## config.mk

```make
export PLATFORM = asap7
export DESIGN_NAME = color_palette_lut
export DESIGN_NICKNAME = d
export VERILOG_FILES = /design/src/rtl/color_palette_lut.sv
export SDC_FILE = /design/constraint.sdc
export NUM_CORES = 1
export LEC_CHECK = 0
export ABC_AREA = 0
export BUFFER_PORTS_ARGS = -buffer_cell BUFx2_ASAP7_75t_R
export CORE_UTILIZATION = 55
export CORNER = WC
export DETAILED_ROUTE_END_ITERATION = 8
export PLACE_DENSITY_LB_ADDON = 0.15
export SLEW_MARGIN = 15
export SYNTH_ARGS = -nofsm -noshare
export SYNTH_HDL_FRONTEND = slang
export SYNTH_SLANG_ARGS = --single-unit
```

## constraint.sdc

```tcl
# times in ps, capacitances in fF
create_clock -name clk -period 2010 [get_ports clk]
set_clock_uncertainty 5 [all_clocks]
set_input_delay 0 -clock clk [delete_from_list [all_inputs] [get_ports clk]]
set_output_delay 0 -clock clk [all_outputs]
set_load 1 [all_outputs]
```

## src/rtl/color_palette_lut.sv

```systemverilog
// color_palette_lut: writable palette lookup followed by a global brightness
// scale. Two pipeline stages: palette read, then per-channel scaling.
module color_palette_lut #(
  parameter int COLOR_WIDTH   = 3,
  parameter int CHANNEL_WIDTH = 8,
  parameter int BRIGHT_WIDTH  = 4
) (
  input  logic                       clk,
  input  logic                       reset,
  input  logic                       in_valid,
  input  logic [COLOR_WIDTH-1:0]     index,
  input  logic                       wr_en,
  input  logic [COLOR_WIDTH-1:0]     wr_index,
  input  logic [3*CHANNEL_WIDTH-1:0] wr_rgb,
  input  logic [BRIGHT_WIDTH-1:0]    bright,
  output logic                       out_valid,
  output logic [CHANNEL_WIDTH-1:0]   r,
  output logic [CHANNEL_WIDTH-1:0]   g,
  output logic [CHANNEL_WIDTH-1:0]   b
);

  localparam int DEPTH    = 1 << COLOR_WIDTH;
  localparam int RGB_W    = 3 * CHANNEL_WIDTH;
  localparam int PROD_W   = CHANNEL_WIDTH + BRIGHT_WIDTH;

  localparam logic [CHANNEL_WIDTH-1:0] CH_MAX  = {CHANNEL_WIDTH{1'b1}};
  localparam logic [CHANNEL_WIDTH-1:0] CH_ZERO = {CHANNEL_WIDTH{1'b0}};

  logic [RGB_W-1:0]        palette [DEPTH];
  logic                    v1;
  logic [RGB_W-1:0]        e1;
  logic [BRIGHT_WIDTH-1:0] bright1;

  // Power-on palette contents: black, white, red, green, blue, then black.
  function automatic logic [RGB_W-1:0] default_entry(input int i);
    logic [RGB_W-1:0] entry;
    case (i)
      1:       entry = {CH_MAX,  CH_MAX,  CH_MAX};
      2:       entry = {CH_MAX,  CH_ZERO, CH_ZERO};
      3:       entry = {CH_ZERO, CH_MAX,  CH_ZERO};
      4:       entry = {CH_ZERO, CH_ZERO, CH_MAX};
      default: entry = {RGB_W{1'b0}};
    endcase
    return entry;
  endfunction

  // Multiply by (bright+1) then drop BRIGHT_WIDTH bits, so all-ones is unity
  // gain and zero still passes c >> BRIGHT_WIDTH.
  function automatic logic [CHANNEL_WIDTH-1:0] scale(
    input logic [CHANNEL_WIDTH-1:0] c,
    input logic [BRIGHT_WIDTH-1:0]  br
  );
    logic [PROD_W-1:0] prod;
    prod = PROD_W'(c) * PROD_W'({1'b0, br} + 1'b1);
    return CHANNEL_WIDTH'(prod >> BRIGHT_WIDTH);
  endfunction

  // Palette storage: reset restores defaults, writes land on the clock edge so
  // a same-cycle lookup of the same entry still sees the old value.
  always_ff @(posedge clk or posedge reset) begin
    if (reset) begin
      for (int i = 0; i < DEPTH; i++) begin
        palette[i] <= default_entry(i);
      end
    end else if (wr_en) begin
      palette[wr_index] <= wr_rgb;
    end
  end

  // Stage 1: fetch the entry and latch brightness alongside the pixel.
  always_ff @(posedge clk or posedge reset) begin
    if (reset) begin
      v1      <= 1'b0;
      e1      <= {RGB_W{1'b0}};
      bright1 <= {BRIGHT_WIDTH{1'b0}};
    end else begin
      v1 <= in_valid;
      if (in_valid) begin
        e1      <= palette[index];
        bright1 <= bright;
      end
    end
  end

  // Stage 2: scale each channel; outputs hold their last colour on bubbles.
  always_ff @(posedge clk or posedge reset) begin
    if (reset) begin
      out_valid <= 1'b0;
      r         <= CH_ZERO;
      g         <= CH_ZERO;
      b         <= CH_ZERO;
    end else begin
      out_valid <= v1;
      if (v1) begin
        r <= scale(e1[3*CHANNEL_WIDTH-1:2*CHANNEL_WIDTH], bright1);
        g <= scale(e1[2*CHANNEL_WIDTH-1:CHANNEL_WIDTH], bright1);
        b <= scale(e1[CHANNEL_WIDTH-1:0], bright1);
      end
    end
  end

endmodule

```

==> results.py, run 1 <==
metrics = {
    "run_status": {
        "status": "complete, no violations",
    },
    "clocking": {
        "clockRootBuffer": "BUFx4",
        "cts_max_level": 1,
        "clock_sinks": 246,
        "tritoncts": "built",
        "insertion_delay_ps": 159,
        "cts_buffers": 31,
        "ctsHoldBuffers": 182,
        "clock_path_buffers": 3,
        "clk_pin_slew_ps": 23,
        "postCtsSetupBuffers": 0,
    },
    "logic_synthesis": {
        "synth-seq-cells": 246,
        "netlist_instances": 1658,
        "ys_types": 41,
        "syn_avg_cell_area_um2": 0.1357,
        "ys_seq_area_frac": 0.4144,
        "yosys_warnings": 1,
        "synth_area_um2": 225.0,
    },
    "sta": {
        "rsz0062_at_grt": "false",
        "worst_pin_slew_ps": 260.7,
        "max_freq_mhz": 828.5,
        "finalCritPeriodShare": 0.6005,
        "postLayoutSetupSlackWorst_ps": 803.0,
        "setup_violations": 0,
        "slew_viol_final": 0,
        "fin_crit_ps": 1207,
        "setup_tns_ps": 0,
        "slew_headroom": 0.1855,
        "hold_viol_final": 0,
    },
    "cells_and_area": {
        "post-route-util": 0.6419,
        "layout_commonest_cell": "NAND2x1",
        "layout_common_cells": "327 x NAND2x1, 273 x BUFx2, 246 x DFFASRHQNx1, 246 x TIEHIx1, 221 x OA21x2",
        "finalNonFillerCells": 2255,
        "syn_to_final_growth_pct": 15.10,
        "num-nets-final": 2167,
        "antenna_cells": 0,
        "drive_above_1_share": 0.3735,
    },
    "critical_path": {
        "worstSetupPathType": "flop to flop",
        "worstPathArrival_ps": 1345,
        "crit_family": "adder cells",
        "path_buf_inv": 5,
        "cp_slowest_cell": "INVx1",
        "cpPeakStageDelay_ps": 126,
        "crit_required_ps": 2148,
        "reg2reg_from": "bright1[3]",
        "cp-end-kind": "flop",
        "startpoint": "bright1[3]",
        "critPathMaxFanout": 28,
        "path_cells": "BUFx2, INVx1, NAND2x1, OA222x2, NOR2x1, FAx1, INVx1, FAx1, INVx1, FAx1, INVx1, FAx1, MAJx2, MAJx2, NOR2x1, AO21x1, OA21x2, OA211x2, AO221x1",
        "start_kind": "flop",
    },
    "floorplanning": {
        "coreArea_um2": 403.5,
        "die_y_um": 22.23,
        "dieArea_um2": 494.0,
        "ios": 63,
        "start_util": 0.5577,
        "die_w_um": 22.23,
        "rows": 74,
    },
    "placed_design": {
        "io_buffer_count": 62,
        "place_ws_ps": 823.5,
        "gp_congestion": 0.5609,
        "placed_cells": 2019,
        "dpl.hpwl_mm": 2.693,
    },
    "power_and_ir_drop": {
        "swShare": 0.3248,
        "switching_power_mw": 0.1428,
        "pwr-share-seq": 0.361,
        "total_power_mw": 0.4396,
        "power_frac_comb": 0.440,
        "irDropWorstVdd_uv": 731.1,
        "p_clk_frac": 0.199,
        "internal_power_mw": 0.2946,
        "p_per_area_nw_per_um2": 1697,
        "p_leak_nw": 2287,
    },
    "job": {
        "maxCapViolCount": 0,
    },
    "global_routing": {
        "grt_use_total": 0.1092,
        "grt_pass1_vias": 14350,
        "grt-ovfl-total": 0,
        "grt_max_degree": 99,
        "grt_pass1_wl_mm": 7.110,
    },
    "detailed_routing": {
        "wl_mm": 4.404,
        "final_antenna_net_count": 0,
        "first_pass_iters": 4,
        "vias_per_cell": 7.027,
        "wl_per_cell_um": 1.953,
        "drt-initial-drc-count": 337,
        "drcViolationCount": 0,
        "vias": 15850,
    },
    "hold_path": {
        "hp-class": "input pin to flop",
        "worst_hold_startpoint": "in_valid",
    },
}
area by class of cell:
class,count,area (µm²)
multi-input combinational,1086,113.8
fill,2221,144.5
sequential,246,93.25
clock buffer,45,6.634
inverter,206,9.083
tap,148,4.316
clock inverter,2,0.1895
tie,246,10.76
timing repair buffer,276,21.01
power groups by stage:
stage,Clock [mW],Sequential [mW],Combinational (mW)
floorplan,0,0.159,0.170
finish,0.0877,0.159,0.193
detailed placement,0,0.161,0.187
global route,0.0930,0.160,0.204
CTS,0.0888,0.159,0.194
global placement,0,0.160,0.185
registers in the layout (all words and copies together) (netlist names):
register / cells
b: 8
bright1: 4
e1: 24
g: 8
out_valid: 1
palette: 192
r: 8
v1: 1
kinds of logic (layout without fill, tap and decap cells):
kind of cell	Yosys count	after routing	synth area share
simple gates	561	561	0.2206
compound gates	417	417	0.2040
buf+inv	325	529	0.07988
flops	246	246	0.4144
fa+ha+maj	61	61	0.04723
xor+xnor	47	47	0.03369
other cells	1	246	0.0001944
final timing paths:
path	cells past startpoint	endpoint	slack, ps
worst max register to register	19	r[6]	803
min in group asynchronous	8	g[0]	36
worst max-delay path	19	r[6]	803
worst min-delay path	6	e1[2]	13
max in group asynchronous	9	palette[149]	1672
worst min register to register	1	b[7]	77
metal layers:
metal / vias up / track usage / routed length, µm / part of all wire
M2: 8905 / 0.2666 / 1611 / 0.37
M4: 83 / 0.02308 / 469 / 0.11
M3: 870 / 0.2288 / 2230 / 0.51
M1: 5985 / - / - / -
M7: - / 0 / 0 / 0
M5: 2 / 0.01505 / 92 / 0.021
M6: 0 / 0 / 0 / 0
stage by stage:
stage / instance area [µm²] / hold slack (ps)
global route: 259.0 / 4.722
detailed placement: 237.9 / 39.81
CTS: 258.1 / 1.254
global placement: 237.9 / 39.77
finish: 259.0 / 12.99
floorplan: 235.8 / -23.86
cells in the mapped netlist:
library cell / n / area [µm²]
AOI21x1: 2 / 0.2333
AND5x1: 1 / 0.1166
BUFx2: 113 / 8.238
MAJx2: 25 / 3.281
NAND2x1: 327 / 28.61
AOI221x1: 1 / 0.2041
AO32x1: 4 / 0.4666
OR3x1: 80 / 6.998
DFFASRHQNx1: 246 / 93.25
XNOR2x1: 3 / 0.5249
FAx1: 36 / 7.348
AOI22x1: 2 / 0.2916
OA221x2: 1 / 0.2333
BUFx4f: 1 / 0.1166
OAI22x1: 3 / 0.4374
NOR2x1: 54 / 4.724
OAI21x1: 4 / 0.4666
NAND3x1: 1 / 0.1604
XNOR2x2: 37 / 5.934
AND4x1: 2 / 0.2041
AND3x1: 30 / 2.624
AO21x1: 48 / 4.199
INVx1: 206 / 9.010
OA222x2: 12 / 2.100
AO221x1: 2 / 0.2916
AOI211x1: 6 / 1.050
XOR2x2: 7 / 1.123
BUFx3: 2 / 0.1750
AND2x2: 29 / 2.537
NOR3x1: 2 / 0.3208
OA21x2: 221 / 22.56
BUFx6f: 3 / 0.4374
AO22x1: 1 / 0.1312
OR5x1: 2 / 0.2333
TIEHIx1: 1 / 0.04374
OA211x2: 103 / 12.01
AND4x2: 1 / 0.1166
OA31x2: 3 / 0.6561
OR2x2: 18 / 1.575
OA22x2: 4 / 0.5832
OR4x1: 14 / 1.429
worst register-to-register path: stages (launching register included):
cell,delay (ps)
DFFASRHQNx1,80
BUFx2,94
INVx1,132
NAND2x1,121
OA222x2,87
NOR2x1,23
FAx1,69
INVx1,32
FAx1,68
INVx1,30
FAx1,53
INVx1,33
FAx1,53
MAJx2,57
MAJx2,44
NOR2x1,29
AO21x1,50
OA21x2,38
OA211x2,47
AO221x1,49
Power figures use the tool's default switching activity.
==> run 2, diff against run 1 <==
Clock period 2010 ps to 1005 ps, I/O delays scaled along.
==> results.py, run 2 (synthesized netlist as in run 1, its figures left out) <==
metrics = {
    "hold_path": {
        "worst_hold_startpoint": "wr_rgb[6]",
        "min_to": "palette[174]",
        "worst_hold_path.num_cells": 6,
        "hp-class": "input pin to flop",
    },
    "critical_path": {
        "r2r_cells": 18,
        "r2r-end": "g[6]",
        "crit_family": "adder cells",
        "path_buf_inv": 5,
        "reg2reg_slack_ps": 34,
        "cp-end-kind": "flop",
        "cpPeakStageDelay_ps": 110,
        "cp_slowest_cell": "DFFASRHQNx1",
        "worstSetupPathType": "flop to flop",
        "critPathMaxFanout": 13,
        "reg2reg_from": "bright1[0]",
        "path_cells": "OA21x2, OR2x6, BUFx3, OR4x1, INVx1, FAx1, INVx1, FAx1, INVx1, FAx1, INVx1, FAx1, MAJx2, MAJx2, MAJx2, AO21x1, AND4x1, AOI211x1",
        "start_kind": "flop",
        "worstPathArrival_ps": 1069,
        "crit_required_ps": 1103,
    },
    "cells_and_area": {
        "syn_to_final_growth_pct": 16.96,
        "regMostFlops": "palette",
        "num-nets-final": 2187,
        "largest_reg_flops": 192,
        "layout_common_cells": "326 x NAND2x1, 280 x BUFx2, 246 x DFFASRHQNx1, 246 x TIEHIx1, 221 x OA21x2",
        "drive_above_1_share": 0.3828,
        "post-route-util": 0.6523,
        "top_regs": "palette x192, e1 x24",
        "layout_commonest_cell": "NAND2x1",
        "final_area_um2": 263.2,
        "antenna_cells": 0,
    },
    "detailed_routing": {
        "wl_per_cell_um": 1.982,
        "wl_mm": 4.528,
        "wl_m2_mm": 1.645,
        "m3WireLength_mm": 2.313,
        "dr_wl_m4_um": 472,
        "first_pass_iters": 3,
        "final_antenna_net_count": 0,
        "drt-initial-drc-count": 404,
        "drcViolationCount": 0,
        "vias": 16000,
        "vias_per_cell": 7.002,
    },
    "floorplanning": {
        "rows": 74,
        "dieArea_um2": 494.0,
        "die_w_um": 22.23,
        "coreArea_um2": 403.5,
        "ios": 63,
        "start_util": 0.5577,
        "die_y_um": 22.23,
    },
    "global_routing": {
        "grt_max_degree": 103,
        "grt-ovfl-total": 0,
        "grt_use_total": 0.1115,
        "grt_pass1_vias": 14630,
        "grt_pass1_wl_mm": 7.207,
    },
    "sta": {
        "hold_viol_final": 0,
        "slew_viol_final": 0,
        "setup_violations": 0,
        "worst_pin_slew_ps": 255.8,
        "max_freq_mhz": 1030,
        "fin_crit_ps": 971.0,
        "slew_headroom": 0.2007,
        "hold_ws_ps": 9.381,
        "finalCritPeriodShare": 0.9662,
    },
    "clocking": {
        "clock_path_buffers": 3,
        "clock_sinks": 246,
        "clockRootBuffer": "BUFx4",
        "tritoncts": "built",
        "clk_pin_slew_ps": 22,
        "insertion_delay_ps": 143,
        "cts_max_level": 2,
        "cts_buffers": 34,
    },
    "placed_design": {
        "gp_congestion": 0.5672,
        "placed_cell_area_um2": 239.3,
        "dpl.hpwl_mm": 2.737,
        "io_buffer_count": 62,
    },
    "power_and_ir_drop": {
        "p_per_area_nw_per_um2": 3516,
        "total_power_mw": 0.9255,
        "p_leak_nw": 2369,
        "irDropWorstVdd_uv": 1492,
    },
    "job": {
        "maxCapViolCount": 0,
    },
    "run_status": {
        "status": "complete, no violations",
    },
}
## run 2: cell types whose count changed in the layout (fill, tap and decap cells not counted), sizes merged
cell	change
BUF	+31
INV	-1
## run 2: repair_timing
| action | CTS | global route |
|---|---|---|
| hold buffers | 154 | 18 |
| setup endpoints to repair | 1 | 6 |
| setup buffers | 1 | 10 |
| hold endpoints to repair | 283 | 61 |
| pin swaps | 1 | 18 |
## run 2: tightest hold or removal path, delay by kind of cell
kind | cells | cell delay, ps
buffers and inverters | 5 | 141
AO/OA/AOI/OAI | 1 | 39
## run 2: cell type report
cell class | instances | area [µm²]
multi-input combinational | 1086 | 113.9
inverter | 206 | 9.113
sequential | 246 | 93.25
tap | 148 | 4.316
tie | 246 | 10.76
fill | 2240 | 140.3
clock inverter | 1 | 0.1166
timing repair buffer | 293 | 22.76
clock buffer | 59 | 8.981
## run 2: how the worst max path moves through the flow
stage / from / endpoint / slack [ps] / cells after the start
6_report: bright1[0] / g[6] / 34 / 18
5_1_grt: bright1[1] / g[6] / -4 / 18
4_1_cts: bright1[2] / g[6] / 2 / 19
3_5_place_dp: bright1[2] / g[6] / 7 / 19
3_3_place_gp: bright1[2] / g[6] / 25 / 18
2_1_floorplan: bright1[0] / b[6] / 2 / 22
## run 2: routing by layer
layer / vias up / track usage / share of wire
M2: 9007 / 0.2680 / 0.36
M3: 863 / 0.2344 / 0.51
M5: 0 / 0.02241 / 0.021
M6: 0 / 0 / 0
M7: - / 0 / 0
M1: 6030 / - / -
M4: 99 / 0.02053 / 0.10
## run 2: through the flow
stage / setup slack, ps / cells / TNS [ps]
floorplan: 1.707 / 1903 / 0
global placement: 25.13 / 2036 / 0
detailed placement: 6.894 / 2036 / 0
CTS: 2.214 / 2251 / 0
global route: -3.651 / 2285 / -3.973
finish: 33.98 / 2285 / 0
## run 2: power by group
part,switching (mW),internal (mW)
clock network,0.0830,0.131
logic,0.172,0.221
registers,0.0387,0.277
total,0.293,0.630
==> run 3, diff against run 2 <==
Settings changed: ABC_AREA 0 to 1, CTS_CLUSTER_DIAMETER set to 15, RECOVER_POWER set to 100.
==> results.py, run 3 <==
metrics = {
    "run_status": {
        "status": "complete, but fails checks",
        "violations": "max-slew violations",
    },
    "detailed_routing": {
        "wl_per_cell_um": 2.043,
        "top_layer": "M5",
        "final_antenna_net_count": 0,
        "m3WireLength_mm": 2.436,
        "drcViolationCount": 0,
        "vias": 15980,
        "first_pass_iters": 5,
        "dr_wl_m4_um": 442,
        "wl_mm": 4.639,
        "wl_m2_mm": 1.665,
        "drt-initial-drc-count": 409,
        "vias_per_cell": 7.034,
    },
    "global_routing": {
        "grt_pass1_wl_mm": 7.481,
        "grt_use_total": 0.1168,
        "grt_pass1_vias": 14790,
        "grt-ovfl-total": 0,
        "grt_max_degree": 72,
    },
    "power_and_ir_drop": {
        "pwr-share-seq": 0.362,
        "internal_power_mw": 0.5579,
        "irDropWorstVdd_uv": 1317,
        "power_frac_comb": 0.396,
        "swShare": 0.3381,
        "p_clk_frac": 0.242,
        "switching_power_mw": 0.2862,
        "p_per_area_nw_per_um2": 3259,
        "total_power_mw": 0.8464,
        "p_leak_nw": 2302,
    },
    "logic_synthesis": {
        "syn_avg_cell_area_um2": 0.1369,
        "netlist_instances": 1604,
        "synth-seq-cells": 246,
        "ys_types": 33,
        "synth_top_cell_by_area": "DFFASRHQNx1",
        "synth_area_um2": 219.5,
        "synthArstFlopShare": 1.000,
        "synth_top_cells_by_area": "DFFASRHQNx1 42%, AO21x1 16%, NOR2x1 9.4%",
        "yosysTopAreaCellShare": 0.4248,
        "ys_seq_area_frac": 0.4248,
        "yosysMostFrequentCell": "AO21x1",
        "yosys-top-cells-count": "411 x AO21x1, 246 x DFFASRHQNx1, 235 x NOR2x1, 130 x INVx1, 105 x BUFx2",
        "synthFlopType": "DFFASRHQNx1",
        "yosys_warnings": 1,
    },
    "sta": {
        "max_freq_mhz": 1022,
        "slew_headroom": -0.6683,
        "finalCritPeriodShare": 0.9740,
        "setup_tns_ps": 0,
        "setup_violations": 0,
        "hold_viol_final": 0,
        "slew_viol_final": 541,
        "rsz0062_at_grt": "true",
        "worst_pin_slew_ps": 533.9,
        "fin_crit_ps": 978.8,
    },
    "clocking": {
        "tritoncts": "built",
        "clock_path_buffers": 3,
        "cts_buffers": 30,
        "clockRootBuffer": "BUFx4",
        "cts_max_level": 1,
        "insertion_delay_ps": 162,
        "clk_pin_slew_ps": 24,
        "clock_sinks": 246,
    },
    "cells_and_area": {
        "top_regs": "palette x192, e1 x24",
        "antenna_cells": 0,
        "layout_commonest_cell": "AO21x1",
        "layout_common_cells": "411 x AO21x1, 332 x BUFx2, 246 x DFFASRHQNx1, 246 x TIEHIx1, 234 x NOR2x1",
        "drive_above_1_share": 0.2551,
        "num-nets-final": 2176,
        "largest_reg_flops": 192,
        "multi_input_area_um2": 112.7,
        "regArea_um2": 93.25,
        "final_area_um2": 259.7,
        "regMostFlops": "palette",
        "fill_cells": 2132,
        "syn_to_final_growth_pct": 18.28,
    },
    "critical_path": {
        "path_cells": "INVx2, BUFx2, NOR2x2, NOR2x2, BUFx2, AND2x2, XOR2x2, FAx1, INVx1, FAx1, XOR2x2, INVx1, OR3x1, NAND2x1, INVx1, MAJx2, OAI21x1, XOR2x2, OAI21x1",
        "cp-end-kind": "flop",
        "critPathMaxFanout": 13,
        "worstSetupPathType": "flop to flop",
        "reg2reg_from": "bright1[2]",
        "cp_slowest_cell": "FAx1",
        "path_buf_inv": 6,
        "crit_family": "adder cells",
        "startpoint": "bright1[2]",
        "crit_required_ps": 1119,
        "cpPeakStageDelay_ps": 120,
        "start_kind": "flop",
        "worstPathArrival_ps": 1092,
    },
    "placed_design": {
        "gp_congestion": 0.5518,
        "io_buffer_count": 62,
        "dpl.hpwl_mm": 2.858,
        "placed_cell_area_um2": 234.4,
    },
    "floorplanning": {
        "start_util": 0.5590,
        "die_w_um": 21.98,
        "rows": 73,
        "ios": 63,
        "die_y_um": 21.98,
        "coreArea_um2": 392.7,
        "dieArea_um2": 483.1,
    },
    "hold_path": {
        "hp-class": "input pin to flop",
        "worst_hold_startpoint": "wr_rgb[4]",
    },
    "job": {
        "maxCapViolCount": 0,
    },
}
-- run 3: power by group through the flow --
stage                     clock [mW]  sequential [mW]  combinational (mW)
final                          0.205            0.306               0.335
after global routing           0.215            0.309               0.354
after CTS                      0.207            0.305               0.332
after detailed placement           0            0.309               0.316
after global placement             0            0.309               0.313
after floorplan                    0            0.303               0.281
-- run 3: layout make-up --
type,instances,area share
clock buffers,52,0.03133
clock inverters,3,0.002021
inverters,134,0.02319
multi-input cells,1117,0.4341
flip-flops and latches,246,0.3591
well taps,146,0.01640
tie cells,246,0.04144
repair buffers,327,0.09236
-- run 3: timing repair --
action / 4_1_cts / 5_1_grt
endpoints found under the setup margin: 0 / 6
hold endpoints to repair: 350 / 7
setup buffers: 0 / 12
hold buffers: 203 / 10
-- run 3: cells by family (layout without fill, tap and decap cells) --
logic type	count (synthesis)	count (layout)	share of synthesized area
AO/OA/AOI/OAI	601	601	0.2684
XOR/XNOR	35	35	0.02570
adder cells (fa/ha/maj)	40	40	0.03586
buffers and inverters	241	516	0.06309
flip-flops	246	246	0.4248
other	1	246	0.0001992
AND/OR/NAND/NOR	440	441	0.1820
-- run 3: worst reg2reg max path: cells and delay by family (launching register included) --
family / cells / stage delay (ps)
xor+xnor: 3 / 161
fa+ha+maj: 3 / 251
simple gates: 5 / 178
flops: 1 / 102
compound gates: 2 / 37
buf+inv: 6 / 205
-- run 3: worst paths after layout --
check                          endpoint  slack [ps]  depth (start not counted)
setup / recovery                   b[6]          26                         19
hold / removal             palette[148]          10                          7
setup reg to reg                   b[6]          26                         19
hold reg to reg                    b[4]          76                          1
max in group asynchronous   palette[76]         602                          7
min in group asynchronous     out_valid         124                          7
-- run 3: stage by stage --
step,worst slack [ps],util,std cells,hold slack (ps)
2_1_floorplan,-17.81,-,1849,-23.86
3_5_place_dp,8.237,0.5969,1986,35.94
3_3_place_gp,18.21,0.5969,1986,36.14
4_1_cts,3.086,0.6569,2244,1.252
6_report,26.16,0.6612,2271,9.975
5_1_grt,-6.378,0.6612,2271,0.2027
-- run 3: metal layers --
| layer | vias to the layer above | track usage |
|---|---|---|
| M6 | 0 | 0 |
| M7 | - | 0 |
| M3 | 913 | 0.2527 |
| M5 | 0 | 0.01632 |
| M2 | 8980 | 0.2781 |
| M1 | 6002 | - |
| M4 | 80 | 0.01997 |
